--- src/rtl/comparator_pkg.sv ---
// rtl/comparator_pkg.sv - shared state encoding and sizing helper for comparator_seq
package comparator_pkg;

  localparam logic [0:0] IDLE = 1'b0;
  localparam logic [0:0] RUN  = 1'b1;

  function automatic int ceil_div(input int num, input int den);
    return (num + den - 1) / den;
  endfunction

endpackage

--- src/rtl/comparator_chunk.sv ---
// rtl/comparator_chunk.sv - combinational unsigned magnitude compare of one chunk
module comparator_chunk #(
  parameter int CHUNK = 3
) (
  input  logic [CHUNK-1:0] a_chunk,
  input  logic [CHUNK-1:0] b_chunk,
  output logic             chunk_lt,
  output logic             chunk_eq,
  output logic             chunk_gt
);

  assign chunk_lt = (a_chunk <  b_chunk);
  assign chunk_eq = (a_chunk == b_chunk);
  assign chunk_gt = (a_chunk >  b_chunk);

endmodule

--- src/rtl/comparator_seq.sv ---
// rtl/comparator_seq.sv - multi-cycle magnitude comparator, one chunk per clock, MSB chunk first
module comparator_seq
  import comparator_pkg::*;
#(
  parameter int WIDTH      = 8,
  parameter int CHUNK      = 3,
  parameter int EARLY_EXIT = 1
) (
  input  logic             clk,
  input  logic             rst_n,
  input  logic             start,
  input  logic [WIDTH-1:0] a,
  input  logic [WIDTH-1:0] b,
  input  logic             signed_mode,
  input  logic             l,
  input  logic             e,
  input  logic             g,
  output logic             busy,
  output logic             done,
  output logic             lt,
  output logic             eq,
  output logic             gt
);

  localparam int NCHUNK = ceil_div(WIDTH, CHUNK);
  localparam int PW     = NCHUNK * CHUNK;
  localparam int IW     = (NCHUNK > 1) ? $clog2(NCHUNK) : 1;
  localparam logic [IW-1:0] TOP_IDX = IW'(NCHUNK - 1);

  logic [0:0]    r_state;
  logic [PW-1:0] r_a;
  logic [PW-1:0] r_b;
  logic [2:0]    r_leg;
  logic [IW-1:0] r_idx;
  logic          r_dec_vld;
  logic          r_dec_lt;
  logic          r_dec_gt;
  logic          r_done;
  logic          r_lt;
  logic          r_eq;
  logic          r_gt;

  logic [WIDTH-1:0] w_a_in;
  logic [WIDTH-1:0] w_b_in;
  logic [PW-1:0]    w_a_sh;
  logic [PW-1:0]    w_b_sh;
  logic [CHUNK-1:0] w_a_chunk;
  logic [CHUNK-1:0] w_b_chunk;
  logic             w_chunk_lt;
  logic             w_chunk_eq;
  logic             w_chunk_gt;
  logic             w_diff;
  logic             w_finish;
  logic [2:0]       w_result;

  // Flipping the sign bit maps two's-complement order onto unsigned order.
  assign w_a_in = signed_mode ? {~a[WIDTH-1], a[WIDTH-2:0]} : a;
  assign w_b_in = signed_mode ? {~b[WIDTH-1], b[WIDTH-2:0]} : b;

  assign w_a_sh    = r_a >> (int'(r_idx) * CHUNK);
  assign w_b_sh    = r_b >> (int'(r_idx) * CHUNK);
  assign w_a_chunk = w_a_sh[CHUNK-1:0];
  assign w_b_chunk = w_b_sh[CHUNK-1:0];

  comparator_chunk #(
    .CHUNK (CHUNK)
  ) u_chunk (
    .a_chunk  (w_a_chunk),
    .b_chunk  (w_b_chunk),
    .chunk_lt (w_chunk_lt),
    .chunk_eq (w_chunk_eq),
    .chunk_gt (w_chunk_gt)
  );

  assign w_diff   = ~w_chunk_eq;
  assign w_finish = (r_idx == '0) || ((EARLY_EXIT != 0) && w_diff);

  // An earlier latched decision always outranks the current chunk.
  always_comb begin
    w_result = r_leg;
    if (r_dec_vld) begin
      w_result = {r_dec_lt, 1'b0, r_dec_gt};
    end else if (w_diff) begin
      w_result = {w_chunk_lt, 1'b0, w_chunk_gt};
    end
  end

  always_ff @(posedge clk or negedge rst_n) begin
    if (!rst_n) begin
      r_state   <= IDLE;
      r_a       <= '0;
      r_b       <= '0;
      r_leg     <= '0;
      r_idx     <= '0;
      r_dec_vld <= 1'b0;
      r_dec_lt  <= 1'b0;
      r_dec_gt  <= 1'b0;
      r_done    <= 1'b0;
      r_lt      <= 1'b0;
      r_eq      <= 1'b0;
      r_gt      <= 1'b0;
    end else begin
      r_done <= 1'b0;
      if (r_state == IDLE) begin
        if (start) begin
          r_a       <= PW'(w_a_in);
          r_b       <= PW'(w_b_in);
          r_leg     <= {l, e, g};
          r_idx     <= TOP_IDX;
          r_dec_vld <= 1'b0;
          r_dec_lt  <= 1'b0;
          r_dec_gt  <= 1'b0;
          r_state   <= RUN;
        end
      end else begin
        if (w_finish) begin
          r_state <= IDLE;
          r_done  <= 1'b1;
          r_lt    <= w_result[2];
          r_eq    <= w_result[1];
          r_gt    <= w_result[0];
        end else begin
          r_idx <= r_idx - IW'(1);
          if (!r_dec_vld && w_diff) begin
            r_dec_vld <= 1'b1;
            r_dec_lt  <= w_chunk_lt;
            r_dec_gt  <= w_chunk_gt;
          end
        end
      end
    end
  end

  assign busy = (r_state == RUN);
  assign done = r_done;
  assign lt   = r_lt;
  assign eq   = r_eq;
  assign gt   = r_gt;

endmodule

--- config.mk ---
export PLATFORM = ihp-sg13g2
export DESIGN_NAME = comparator_seq
export DESIGN_NICKNAME = d
export VERILOG_FILES = /design/src/rtl/comparator_pkg.sv /design/src/rtl/comparator_chunk.sv /design/src/rtl/comparator_seq.sv
export SDC_FILE = /design/constraint.sdc
export NUM_CORES = 1
export LEC_CHECK = 0
export BUFFER_PORTS_ARGS = -buffer_cell sg13g2_buf_2
export CELL_PAD_IN_SITES_DETAIL_PLACEMENT = 0
export CELL_PAD_IN_SITES_GLOBAL_PLACEMENT = 1
export CORE_UTILIZATION = 49
export CTS_CLUSTER_SIZE = 8
export DETAILED_ROUTE_END_ITERATION = 7
export PLACE_DENSITY = 0.93
export SLEW_MARGIN = 10
export SYNTH_ARGS = -nofsm -noshare
export SYNTH_HDL_FRONTEND = slang
export SYNTH_SLANG_ARGS = --single-unit
--- constraint.sdc ---
create_clock -name clk -period 4 [get_ports clk]
set_input_delay 1 -clock clk [delete_from_list [all_inputs] [get_ports clk]]
set_output_delay 1 -clock clk [all_outputs]
set_load 0.02 [all_outputs]
After elaboration in Yosys (flattened, before gate mapping)

Cells that the tools add are included.

Logic and storage cells: 56
Latch bits: 0
Memories: 0
Bits of input ports: 23
Output and inout bits: 5
Register bits: 29
Memory bits (read-only): 0
RAM bits: 0

Reductions and logical operators: 9
Shift operators: 2
Mux-type cells: 22
Equal/unequal tests: 3
Magnitude comparators: 2
Bitwise gates (word level): 4
Add/subtract/negate cells: 1
Div/mod/pow operators: 0
Multiply operators: 1

Operators with widths:

| operator                                                                 | count |
|---|---|
| 8-bit by 32-bit >> shifter with 3-bit output                             | 1 |
| 8-bit 2-to-1 mux                                                         | 2 |
| 1-bit 2-to-1 mux                                                         | 15 |
| 8-bit by 4-bit >> shifter with 3-bit output                              | 1 |
| 2-bit 2-to-1 mux                                                         | 3 |
| 3-bit 2-to-1 mux                                                         | 2 |
| 2-bit AND reduction                                                      | 3 |
| 2-bit by 2-bit multiplier with 4-bit output (second input constant)      | 1 |
| 1-bit inverter                                                           | 4 |
| 3-bit equality test                                                      | 1 |
| 3-bit > comparator                                                       | 1 |
| 3-bit < comparator                                                       | 1 |
| 3-bit AND reduction                                                      | 1 |
| 2-bit zero test                                                          | 1 |
| 2-bit by 1-bit inequality test with 1-bit output (second input constant) | 1 |
| 2-bit inequality test (second input constant)                            | 1 |
| 2-bit nonzero test                                                       | 1 |
| 2-bit by 1-bit subtractor with 2-bit output (second input constant)      | 1 |
| 1-bit logical AND                                                        | 1 |
| 1-bit zero test                                                          | 1 |
| 1-bit logical OR                                                         | 1 |

Logic depth before layout (Yosys ltp)

Gate-level depths: netlist of run 1.

Word-level depth: 8
Mapped depth: 7
Depth with buffers taken out: 6

Modules after synthesis

A second synthesis of run 1 with hierarchy kept.

Cell total of the unflattened synthesis: 121
Area total of the unflattened synthesis: 2547.4 um^2

By module, submodules not included:

| module           | instances | sequential area each (um^2) | cells each | area an instance (um^2) |
|---|---|---|---|---|
| comparator_seq   | 1         | 1420.7                      | 104        | 2373.2 |
| comparator_chunk | 1         | 0.0                         | 17         | 174.2 |

Least setup slack after synthesis of run 1

OpenSTA, ideal clock, no wires.

Path kind: input to register
From: in start
To: reg r_a[4]
Buffers on the path: 2
Path slack: 2.205 ns
Library setup time: 0.122 ns
Data required time: 3.878 ns
Stages on the path: 4
Arrival: 1.673 ns
Path through: nor2b_1 buf_1 buf_1 mux2_1

Word-level cells in the longest chain between the ends: 1

RTL lines:

| item                          | RTL line              | text |
|---|---|---|
| start, declared               | comparator_seq.sv:11  | `input logic start,` |
| 2-bit AND reduction (no line) | --                    |  |
| end signal, assigned          | comparator_seq.sv:106 | `r_a <= PW'(w_a_in);` |
| end, declared                 | comparator_seq.sv:31  | `logic [PW-1:0] r_a;` |

No other way between the ends.
A chain may end at the register's enable or synchronous reset.

Final worst setup path of run 1

From: in start
To: reg r_b[3]

Word-level cells in the longest chain between the ends: 1

RTL lines:

| item                          | RTL line              | text |
|---|---|---|
| 2-bit AND reduction (no line) | --                    |  |
| end signal, assigned          | comparator_seq.sv:107 | `r_b <= PW'(w_b_in);` |
| end, declared                 | comparator_seq.sv:32  | `logic [PW-1:0] r_b;` |

No other way between the ends.

==> results by group, run 1 <==
Die
  – Die Y: 107 um
  – Starting density of the core: 52.3%
  – Die Span X: 107 um
  – Die area: 11500 sq um
  – Area of the core: 4870 sq um
  – Well Taps: 0
  – I/O pin count: 28
  – # rows: 18

Place
  – Port Buffers: 27
  – Final HPWL DP: 2.93 mm
  – RePlAce Congestion: 0.491

Timing
  – Final min period: 1810 ps
  – Clock skew: 2.77 ps
  – Worst hold slack: 278 ps
  – Final Max Tran Viols: 0
  – Relative slew slack: 89.8%
  – Final hold viol count: 0
  – RSZ-0062 raised after global routing: false
  – Final period util: 45.3%
  – Worst Max-Slew Pin Slew: 255 ps
  – Fmax: 0.551 GHz
  – # setup viols final: 0
  – Total negative slack: 0 ps
  – Max-fanout violation count: 0

Synthesis
  – Ys Warns: 1
  – Post-synthesis sequential area ratio: 55.9%
  – Share of the synthesized area in the top cell type: 55.9%
  – Commonest cells in the netlist: dfrbpq_1, mux2_1, nor2b_1
  – Synth Register Bits: 29
  – Most frequent cell after synthesis: dfrbpq_1
  – Top cells by area, synth: dfrbpq_1, mux2_1, nor2b_1
  – Post-synthesis net count: 141
  – Mapped Avg Cell Area: 21.6 sq um
  – Cell taking the most area after synthesis: dfrbpq_1
  – Ys flop type: dfrbpq_1
  – Post-Syn Area: 2540 sq um
  – Syn Inst Count: 118
  – Distinct cell type count after synthesis: 24

Critical path
  – R2r startpoint: r_idx[1]$_DFFE_PN0P_
  – RR Endpoint: gt$_DFFE_PN0P_
  – Critical path capture point: r_b[3]$_DFFE_PN0P_
  – Critical Path RT: 4100 ps
  – Reg2reg setup slack: 2320 ps
  – Crit path DAT: 1910 ps
  – Setup crit start kind: input pin
  – Kind of end point of the critical path: flip-flop
  – Crit Path Class: in2reg
  – Worst Setup SP: start
  – Register-to-Register Path Depth: 7
  – Max FO, Critical Path: 7

Drt
  – Vias per cell: 5.98
  – # DRC: 0
  – First-pass DRT Iterations: 4
  – Routed vias: 956
  – Metal3 WL: 1.71 mm
  – Metal4 wire length: 79 um
  – Initial DRC Count: 71
  – WL/cell: 24.0 um
  – DRT Metal2 WL: 2.05 mm
  – Final wirelength: 3.85 mm
  – Antenna-violating nets left: 0
  – Uppermost layer routed: Metal4

Clocking
  – Clk sink count: 29
  – Clock transition at the registers of the reported paths: 30 ps
  – Postcts setup bufs: 0
  – TritonCTS clock tree: done
  – Hold_buf cts: 0
  – Worst skew pair latency: 210 ps
  – Clk Tree Root Cell: buf_4
  – CTS buffer count: 9
  – Post-CTS sizing: 0
  – CTS H-Tree Depth: 3
  – Clock buffer depth: 2

GRT
  – Total gr overflow: 0
  – Vias in the first global route: 1051
  – Largest net degree at the start of global routing: 9
  – Initial antenna violation count: 0
  – Total GRT Usage: 5.32%
  – First-pass GRT wire length: 6.29 mm

Pwr
  – Net Sw Frac: 25.3%
  – Lkg Pwr: 137 nW
  – Sequential share of power: 54.8%
  – Clock group share of total power: 14.1%
  – Cell-internal power: 0.000809 W
  – Part of the power in combinational logic: 31.1%
  – Worst VDD drop: 2.92 mV
  – Sw power: 0.000273 W
  – Pwr/cell area: 373 nW/um^2

Final layout
  – Layout cell share with drive strength beyond 1: 23.8%
  – Nets: 182
  – # diodes: 0
  – Fillers: 269
  – Final core occ: 59.7%
  – Area Growth Syn to Fin: 14.1%

Outcome
  – Status: complete, no violations

Min path
  – Min-delay worst type: reg2reg

Job
  – Total of max-cap violations: 0
-- cell families (layout without fill, tap and decap cells) --
family / after synthesis / count (layout) / synth area share [%]
muxes: 24 / 24 / 17.3
buffers and inverters: 10 / 52 / 4.64
DFF: 29 / 29 / 55.9
and+or+nand+nor: 32 / 32 / 11.3
AOI/OAI and AO/OA: 18 / 18 / 8.05
xor gates and xnor gates: 5 / 5 / 2.85
-- cell type report --
cell class	count	area, sq um	area share, %
multi-input cells	79	1010	34.6
inverters	5	27.2	0.938
clock inverters	3	16.3	0.563
repair buffers	35	303	10.4
flip-flops and latches	29	1420	48.9
clock buffers	9	131	4.50
-- how the worst min path moves through the flow --
stage	startpoint	to	cells past startpoint
2_1_floorplan	r_dec_gt$_DFFE_PN0P_	r_dec_gt$_DFFE_PN0P_	1
3_3_place_gp	r_dec_gt$_DFFE_PN0P_	r_dec_gt$_DFFE_PN0P_	1
3_5_place_dp	r_dec_gt$_DFFE_PN0P_	r_dec_gt$_DFFE_PN0P_	1
4_1_cts	r_dec_gt$_DFFE_PN0P_	r_dec_gt$_DFFE_PN0P_	1
5_1_grt	r_dec_gt$_DFFE_PN0P_	r_dec_gt$_DFFE_PN0P_	1
6_report	r_dec_gt$_DFFE_PN0P_	r_dec_gt$_DFFE_PN0P_	1
-- metal layers --
layer | track usage (%) | vias up
Metal5 | 0 | -
Metal4 | 0.0428 | 0
Metal3 | 8.57 | 16
Metal2 | 13.2 | 412
Metal1 | - | 528
-- power by group through the flow --
stage          clock, W  sequential, W  combinational, W
6_report       0.000153       0.000594          0.000336
4_1_cts        0.000156       0.000596          0.000336
5_1_grt        0.000169       0.000605          0.000371
3_5_place_dp          0       0.000600          0.000332
2_1_floorplan         0       0.000599          0.000266
3_3_place_gp          0       0.000596          0.000325
-- sequential cells by signal, indices dropped and copies added (netlist names) --
| register | cells |
|---|---|
| r_dec_lt | 1 |
| busy | 1 |
| r_dec_vld | 1 |
| gt | 1 |
| r_leg | 3 |
| eq | 1 |
| r_dec_gt | 1 |
| r_a | 8 |
| r_b | 8 |
| done | 1 |
| r_idx | 2 |
| lt | 1 |
-- critical path, cell delays in order --
cell and delay (ps):
buf_2 50, nor2b_1 240, buf_1 210, buf_1 210, mux2_1 200
-- cells in the final DEF (no fill, tap or decap) --
cell	count
dfrbpq_1	29
mux2_2	2
nand4_1	4
buf_4	9
xnor2_1	2
nor2_1	5
nand2b_1	2
inv_1	8
nand3b_1	1
nor2b_1	9
mux2_1	22
a22oi_1	4
xor2_1	3
nand3_1	1
a221oi_1	5
nand2_1	7
buf_1	8
buf_2	27
and3_1	1
a21o_1	2
and2_1	1
o21ai_1	3
or4_1	1
a21oi_1	4
-- through the flow --
| stage | std cells | total power (W) | instance area [sq um] | setup slack (ps) |
|---|---|---|---|---|
| finish | 160 | 0.00108 | 2900 | 2190 |
| global route | 160 | 0.00114 | 2900 | 2100 |
| CTS | 160 | 0.00109 | 2900 | 2180 |
| detailed placement | 148 | 0.000931 | 2760 | 1950 |
| global placement | 148 | 0.000921 | 2760 | 1980 |
| floorplan | 118 | 0.000865 | 2540 | 2210 |
Note: power is estimated with default switching activity, not from simulation.
==> inputs of run 2 (changes only) <==
- ABC_AREA: unset -> 1
- CORE_ASPECT_RATIO: unset -> 1.5
- CORE_UTILIZATION: 49 -> 44
- PLACE_DENSITY: 0.93 -> 0.87
- clock period: 4 -> 1.9 ns (I/O delays scaled with it)
==> run 2 against run 1 <==
  * Combinational power rose to 2.5 times the previous value
  * Sequential power increased by 110%
  * Synthesized cell count increased by 25%
  * Die area rose by 12%
  * Clock-buffer cell count unchanged
  * Setup slack lost 1700 ps
  * Sequential share of layout area decreased by 2.1 points
  * Critical path type is now reg2reg
  * Largest cell class unchanged
==> results by group, run 2 <==
Drt
  – Vias per cell: 5.45 (was 5.98)
  – # DRC: 0 (unchanged)
  – Antenna-violating nets left: 0 (unchanged)
  – Routed vias: 1046 (was 956)
  – First-pass DRT Iterations: 4 (unchanged)
  – WL/cell: 22.4 um (was 24.0 um)
  – Final wirelength: 4.31 mm (was 3.85 mm)
  – Initial DRC Count: 87 (was 71)

Clocking
  – Clk sink count: 29 (unchanged)
  – Worst skew pair latency: 210 ps (about the same)
  – Clock buffer depth: 2 (unchanged)
  – Postcts setup bufs: 0 (unchanged)
  – TritonCTS clock tree: done (unchanged)
  – Clock transition at the registers of the reported paths: 40 ps (was 30 ps)
  – Clk Tree Root Cell: buf_4 (unchanged)
  – Post-CTS sizing: 0 (unchanged)
  – CTS H-Tree Depth: 3 (unchanged)
  – Hold_buf cts: 0 (unchanged)
  – CTS buffer count: 9 (unchanged)

Final layout
  – Largest regs: r_a (8), r_b (8), r_leg (3) (unchanged)
  – # diodes: 0 (unchanged)
  – Fin area: 3030 sq um (was 2900 sq um)
  – Area Growth Syn to Fin: 14.1% (about the same)
  – Nets: 214 (was 182)
  – Commonest non-fill, non-tap cells in the layout: nand2_1, dfrbpq_1, buf_2, mux2_1, nor2_1 (was dfrbpq_1, buf_2, mux2_1, nor2b_1, buf_4)
  – Layout cell share with drive strength beyond 1: 29.2% (was 23.8%)

Critical path
  – Crit path depth: 9 (was 5)
  – CP Buf/Inv Count: 1 (was 3)
  – Critical Path RT: 1990 ps (was 4100 ps)
  – Reg2reg setup slack: 510 ps (was 2320 ps)
  – Register-to-Register Path Depth: 9 (was 7)
  – Worst path max stage delay: 310 ps (was 240 ps)
  – Kind of end point of the critical path: flip-flop (unchanged)
  – Crit path DAT: 1480 ps (was 1910 ps)
  – Max FO, Critical Path: 8 (was 7)
  – CP max stage cell: dfrbpq_1 (was nor2b_1)
  – Largest delay share family, worst path: simple AND/OR/NAND/NOR gates (was buffers and inverters)
  – Crit path top cell by count: nor2_1 (was buf_1)
  – Crit path cell chain: buf_1 > nor2_1 > nand3b_1 > nor2_1 > nor2_1 > nand3_1 > nand2_2 > nor2b_1 > a21oi_1 (was buf_2 > nor2b_1 > buf_1 > buf_1 > mux2_1)
  – Crit Path Class: reg2reg (was in2reg)
  – Setup crit start kind: flip-flop (was input pin)

Synthesis
  – Distinct cell type count after synthesis: 22 (was 24)
  – Post-synthesis sequential area ratio: 53.5% (was 55.9%)
  – Ys flop type: dfrbpq_1 (unchanged)
  – Post-Syn Area: 2660 sq um (was 2540 sq um)
  – Cell taking the most area after synthesis: dfrbpq_1 (unchanged)
  – Top cells by area, synth: dfrbpq_1, mux2_1, nand2_1 (was dfrbpq_1, mux2_1, nor2b_1)
  – Post-synthesis net count: 171 (was 141)
  – Syn Inst Count: 148 (was 118)
  – Synth Register Bits: 29 (unchanged)
  – Share of the synthesized area in the top cell type: 53.5% (was 55.9%)
  – Mapped Avg Cell Area: 17.9 sq um (was 21.6 sq um)
  – Ys Warns: 1 (unchanged)
  – Commonest cells in the netlist: dfrbpq_1, nand2_1, mux2_1 (was dfrbpq_1, mux2_1, nor2b_1)

Min path
  – Min-delay worst type: reg2reg (unchanged)
  – Hold path cells: 1 (unchanged)

GRT
  – Largest net degree at the start of global routing: 9 (unchanged)
  – Initial antenna violation count: 0 (unchanged)
  – Total gr overflow: 0 (unchanged)
  – First-pass GRT wire length: 7.06 mm (was 6.29 mm)
  – Total GRT Usage: 5.26% (was 5.32%)
  – Vias in the first global route: 1097 (was 1051)

Pwr
  – Pwr/cell area: 806 nW/um^2 (was 373 nW/um^2)
  – Worst VDD drop: 5.50 mV (was 2.92 mV)
  – Lkg Pwr: 183 nW (was 137 nW)

Timing
  – Final period util: 73.3%
  – Max-fanout violation count: 0 (unchanged)
  – Total negative slack: 0 ps (unchanged)
  – # setup viols final: 0 (unchanged)
  – RSZ-0062 raised after global routing: false (unchanged)
  – Fmax: 0.718 GHz
  – Worst Max-Slew Pin Slew: 226 ps (was 255 ps)
  – Relative slew slack: 91.0% (was 89.8%)
  – Final Max Tran Viols: 0 (unchanged)
  – Clock skew: 4.01 ps (was 2.77 ps)
  – Final min period: 1390 ps
  – Final hold viol count: 0 (unchanged)

Die
  – Well Taps: 0 (unchanged)
  – Starting density of the core: 46.6% (was 52.3%)
  – Die Y: 130 um (was 107 um)
  – I/O pin count: 28 (unchanged)
  – Area of the core: 5700 sq um (was 4870 sq um)
  – Die area: 12800 sq um (was 11500 sq um)
  – # rows: 24 (was 18)
  – Die Span X: 98.4 um (was 107 um)

Place
  – RePlAce Congestion: 0.483 (was 0.491)
  – Placement Cell Area: 2880 sq um (was 2760 sq um)
  – Final HPWL DP: 3.55 mm (was 2.93 mm)
  – Port Buffers: 27 (unchanged)

Job
  – Total of max-cap violations: 0 (unchanged)

Outcome
  – Status: complete, no violations (unchanged)
## run 2: final timing paths
kind / startpoint / endpoint
worst min-delay path: r_dec_lt$_DFFE_PN0P_ / r_dec_lt$_DFFE_PN0P_
min in group asynchronous: rst_n / r_dec_gt$_DFFE_PN0P_
max in group asynchronous: rst_n / r_a[3]$_DFFE_PN0P_
worst max register to register: r_idx[0]$_DFFE_PN0P_ / lt$_DFFE_PN0P_
worst max-delay path: r_idx[0]$_DFFE_PN0P_ / lt$_DFFE_PN0P_
worst min register to register: r_dec_lt$_DFFE_PN0P_ / r_dec_lt$_DFFE_PN0P_
## run 2: routing by layer
| layer | vias up | routed length (um) | global-route usage [%] |
|---|---|---|---|
| Metal4 | 0 | 74 | 0 |
| Metal2 | 449 | 2630 | 14.6 |
| Metal5 | - | 0 | 0 |
| Metal3 | 8 | 1610 | 7.20 |
| Metal1 | 589 | - | - |
## run 2: area by class of cell
cell class,count,area (sq um)
clock buffers,9,131
multi-input cells,104,1060
inverters,11,94.3
clock inverters,3,16.3
fillers,323,2670
flip-flops and latches,29,1420
repair buffers,36,310
## run 2: power breakdown
part	switching [W]	internal (W)
registers	0.000106	0.00117
clock network	0.000138	0.000177
logic	0.000482	0.000370
## run 2: cell families (layout without fill, tap and decap cells)
kind of cell	Yosys count	count (layout)	share of synthesized area, %
buffers and inverters	15	59	6.69
multiplexers	15	15	10.2
AO/OA/AOI/OAI	15	15	5.12
flip-flops	29	29	53.5
AND/OR/NAND/NOR	72	72	23.4
XOR/XNOR	2	2	1.09
## run 2: through the flow
step | hold slack, ps | util [%] | cells | worst slack (ps) | power (W)
after floorplan | 257 | - | 148 | 797 | 0.00197
after global placement | 267 | 50.5 | 180 | 550 | 0.00210
after detailed placement | 275 | 50.5 | 180 | 498 | 0.00214
after CTS | 286 | 53.1 | 192 | 495 | 0.00246
after global routing | 294 | 53.1 | 192 | 321 | 0.00261
final | 282 | 53.1 | 192 | 507 | 0.00244
==> inputs of run 3 (changes only) <==
- ABC_AREA: 1 -> 0
- CORE_ASPECT_RATIO: 1.5 -> unset
- CORE_UTILIZATION: 44 -> 45
- clock period: 1.9 -> 1.46 ns (I/O delays scaled with it)
==> run 3 against run 2 <==
  * Critical path type unchanged
  * Utilization increased by 3.8 points
  * Via count increased by 0.57%
  * First-iteration DRC count decreased by 29%
  * Clock skew about the same
  * Sequential cell count unchanged
  * Die area decreased by 5.2%
  * Critical path depth decreased by 1
  * Register-to-register slack got worse by 490 ps
==> results by group, run 3 (synthesis gave the netlist of run 1 again) <==
Outcome
  – Status: complete, no violations (unchanged)

Die
  – Area of the core: 5380 sq um (was 5700 sq um)
  – # rows: 19 (was 24)
  – Well Taps: 0 (unchanged)
  – Die Y: 110 um (was 130 um)
  – I/O pin count: 28 (unchanged)
  – Starting density of the core: 47.3% (was 46.6%)
  – Die area: 12100 sq um (was 12800 sq um)
  – Die Span X: 110 um (was 98.4 um)

Critical path
  – Crit Path Class: reg2reg (unchanged)
  – Critical Path RT: 1550 ps (was 1990 ps)
  – Max FO, Critical Path: 8 (unchanged)
  – Crit path cell chain: buf_8 > mux2_1 > a22oi_1 > xor2_1 > buf_1 > nand4_1 > a221oi_1 > nand3b_1 (was buf_1 > nor2_1 > nand3b_1 > nor2_1 > nor2_1 > nand3_1 > nand2_2 > nor2b_1 > a21oi_1)
  – Setup crit start kind: flip-flop (unchanged)
  – CP max stage cell: xor2_1 (was dfrbpq_1)
  – Worst path max stage delay: 220 ps (was 310 ps)
  – Largest delay share family, worst path: compound AO/OA/AOI/OAI gates (was simple AND/OR/NAND/NOR gates)
  – Crit path DAT: 1530 ps (was 1480 ps)
  – Kind of end point of the critical path: flip-flop (unchanged)
  – CP Buf/Inv Count: 2 (was 1)

GRT
  – First-pass GRT wire length: 6.85 mm (was 7.06 mm)
  – Largest net degree at the start of global routing: 9 (unchanged)
  – Vias in the first global route: 1089 (was 1097)
  – Total GRT Usage: 5.22% (was 5.26%)
  – Initial antenna violation count: 0 (unchanged)
  – Total gr overflow: 0 (unchanged)

Place
  – Placement Cell Area: 2840 sq um (was 2880 sq um)
  – Port Buffers: 27 (unchanged)
  – RePlAce Congestion: 0.507 (was 0.483)
  – Placement Setup Slack: 53.8 ps (was 498 ps)
  – Final HPWL DP: 3.24 mm (was 3.55 mm)

Pwr
  – Lkg Pwr: 162 nW (was 183 nW)
  – Pwr/cell area: 1020 nW/um^2 (was 806 nW/um^2)
  – Total power: 0.00314 W (was 0.00244 W)
  – Worst VDD drop: 9.88 mV (was 5.50 mV)

Timing
  – Clock skew: 3.98 ps (was 4.01 ps)
  – # setup viols final: 0 (unchanged)
  – Fmax: 0.695 GHz (was 0.718 GHz)
  – Worst Setup Slack, final: 21.2 ps (was 507 ps)
  – Worst Max-Slew Pin Slew: 227 ps (was 226 ps)
  – Final Max Tran Viols: 0 (unchanged)
  – RSZ-0062 raised after global routing: true (was false)
  – Final hold viol count: 0 (unchanged)
  – Final period util: 98.5% (was 73.3%)
  – Final min period: 1440 ps (was 1390 ps)
  – Relative slew slack: 91.0% (about the same)
  – Max-fanout violation count: 0 (unchanged)

Drt
  – Final wirelength: 4.32 mm (was 4.31 mm)
  – First-pass DRT Iterations: 4 (unchanged)
  – Vias per cell: 5.98 (was 5.45)
  – Initial DRC Count: 62 (was 87)
  – # DRC: 0 (unchanged)
  – Antenna-violating nets left: 0 (unchanged)
  – Routed vias: 1052 (was 1046)
  – WL/cell: 24.5 um (was 22.4 um)

Final layout
  – Area Growth Syn to Fin: 20.3% (was 14.1%)
  – Fillers: 291 (was 323)
  – Commonest non-fill, non-tap cells in the layout: buf_2, dfrbpq_1, mux2_1, buf_1 (was nand2_1, dfrbpq_1, buf_2, mux2_1, nor2_1)
  – # diodes: 0 (unchanged)
  – Layout cell share with drive strength beyond 1: 25.0% (was 29.2%)
  – Nets: 198 (was 214)
  – Commonest non-fill, non-tap cell in the layout: buf_2
  – Fin area: 3060 sq um (was 3030 sq um)
  – Largest regs: r_a (8), r_b (8), r_leg (3) (unchanged)

Clocking
  – Clock transition at the registers of the reported paths: 40 ps (about the same)
  – CTS buffer count: 9 (unchanged)
  – Clk Tree Root Cell: buf_4 (unchanged)
  – TritonCTS clock tree: done (unchanged)
  – Clock buffer depth: 2 (unchanged)
  – Worst skew pair latency: 210 ps (about the same)
  – CTS H-Tree Depth: 3 (unchanged)
  – Clk sink count: 29 (unchanged)

Min path
  – Min-delay worst type: reg2reg (unchanged)

Job
  – Total of max-cap violations: 0 (unchanged)
## run 3: changes by cell type in the layout (fill, tap and decap cells not counted), sizes merged, moves of 3 or more
cell    previous run  this run
nand2             38         7
buf               45        60
nor2              17         5
mux2              15        24
a21oi             12         4
inv               14         8
nand3              7         1
a221oi             0         5
a22oi              0         4
nand4              0         4
nor2b              6         9
xor2               0         3
## run 3: per-stage QoR
stage | TNS, ps | instances | hold WS, ps | util, %
final | 0 | 176 | 280 | 56.9
after global routing | -112 | 176 | 294 | 56.9
after CTS | 0 | 167 | 282 | 55.6
after detailed placement | 0 | 155 | 268 | 52.9
after global placement | 0 | 155 | 273 | 52.9
after floorplan | 0 | 118 | 257 | -
## run 3: worst paths after layout
check	start	end	slack, ps	cells after the start
max	r_idx[1]$_DFFE_PN0P_	lt$_DFFE_PN0P_	20	8
min	r_dec_lt$_DFFE_PN0P_	r_dec_lt$_DFFE_PN0P_	280	1
max reg2reg	r_idx[1]$_DFFE_PN0P_	lt$_DFFE_PN0P_	20	8
min reg2reg	r_dec_lt$_DFFE_PN0P_	r_dec_lt$_DFFE_PN0P_	280	1
max in group asynchronous	rst_n	r_leg[1]$_DFFE_PN0P_	820	2
min in group asynchronous	rst_n	r_idx[1]$_DFFE_PN0P_	350	1
## run 3: repair_timing
action	CTS	global route
gates resized for setup	0	2
setup buffers	0	9
setup endpoints to repair	0	5
hold buffers	0	0
## run 3: power by group
group	switching [W]	internal, W
sequential	0.000114	0.00151
clock	0.000183	0.000231
combinational	0.000512	0.000584
## run 3: cell type report
cell class | instances | area (sq um) | area share, %
multi-input cells | 79 | 1010 | 32.9
inverters | 5 | 27.2 | 0.890
repair buffers | 51 | 457 | 14.9
clock buffers | 9 | 131 | 4.27
flip-flops and latches | 29 | 1420 | 46.5
clock inverters | 3 | 16.3 | 0.534
## run 3: per-layer routing
layer	part of all wire (%)	vias up	GRT usage [%]	wire, um
Metal1	-	566	-	-
Metal2	59	464	14.3	2560
Metal3	39	22	7.45	1670
Metal4	2.2	0	0	94
Metal5	0	-	0	0
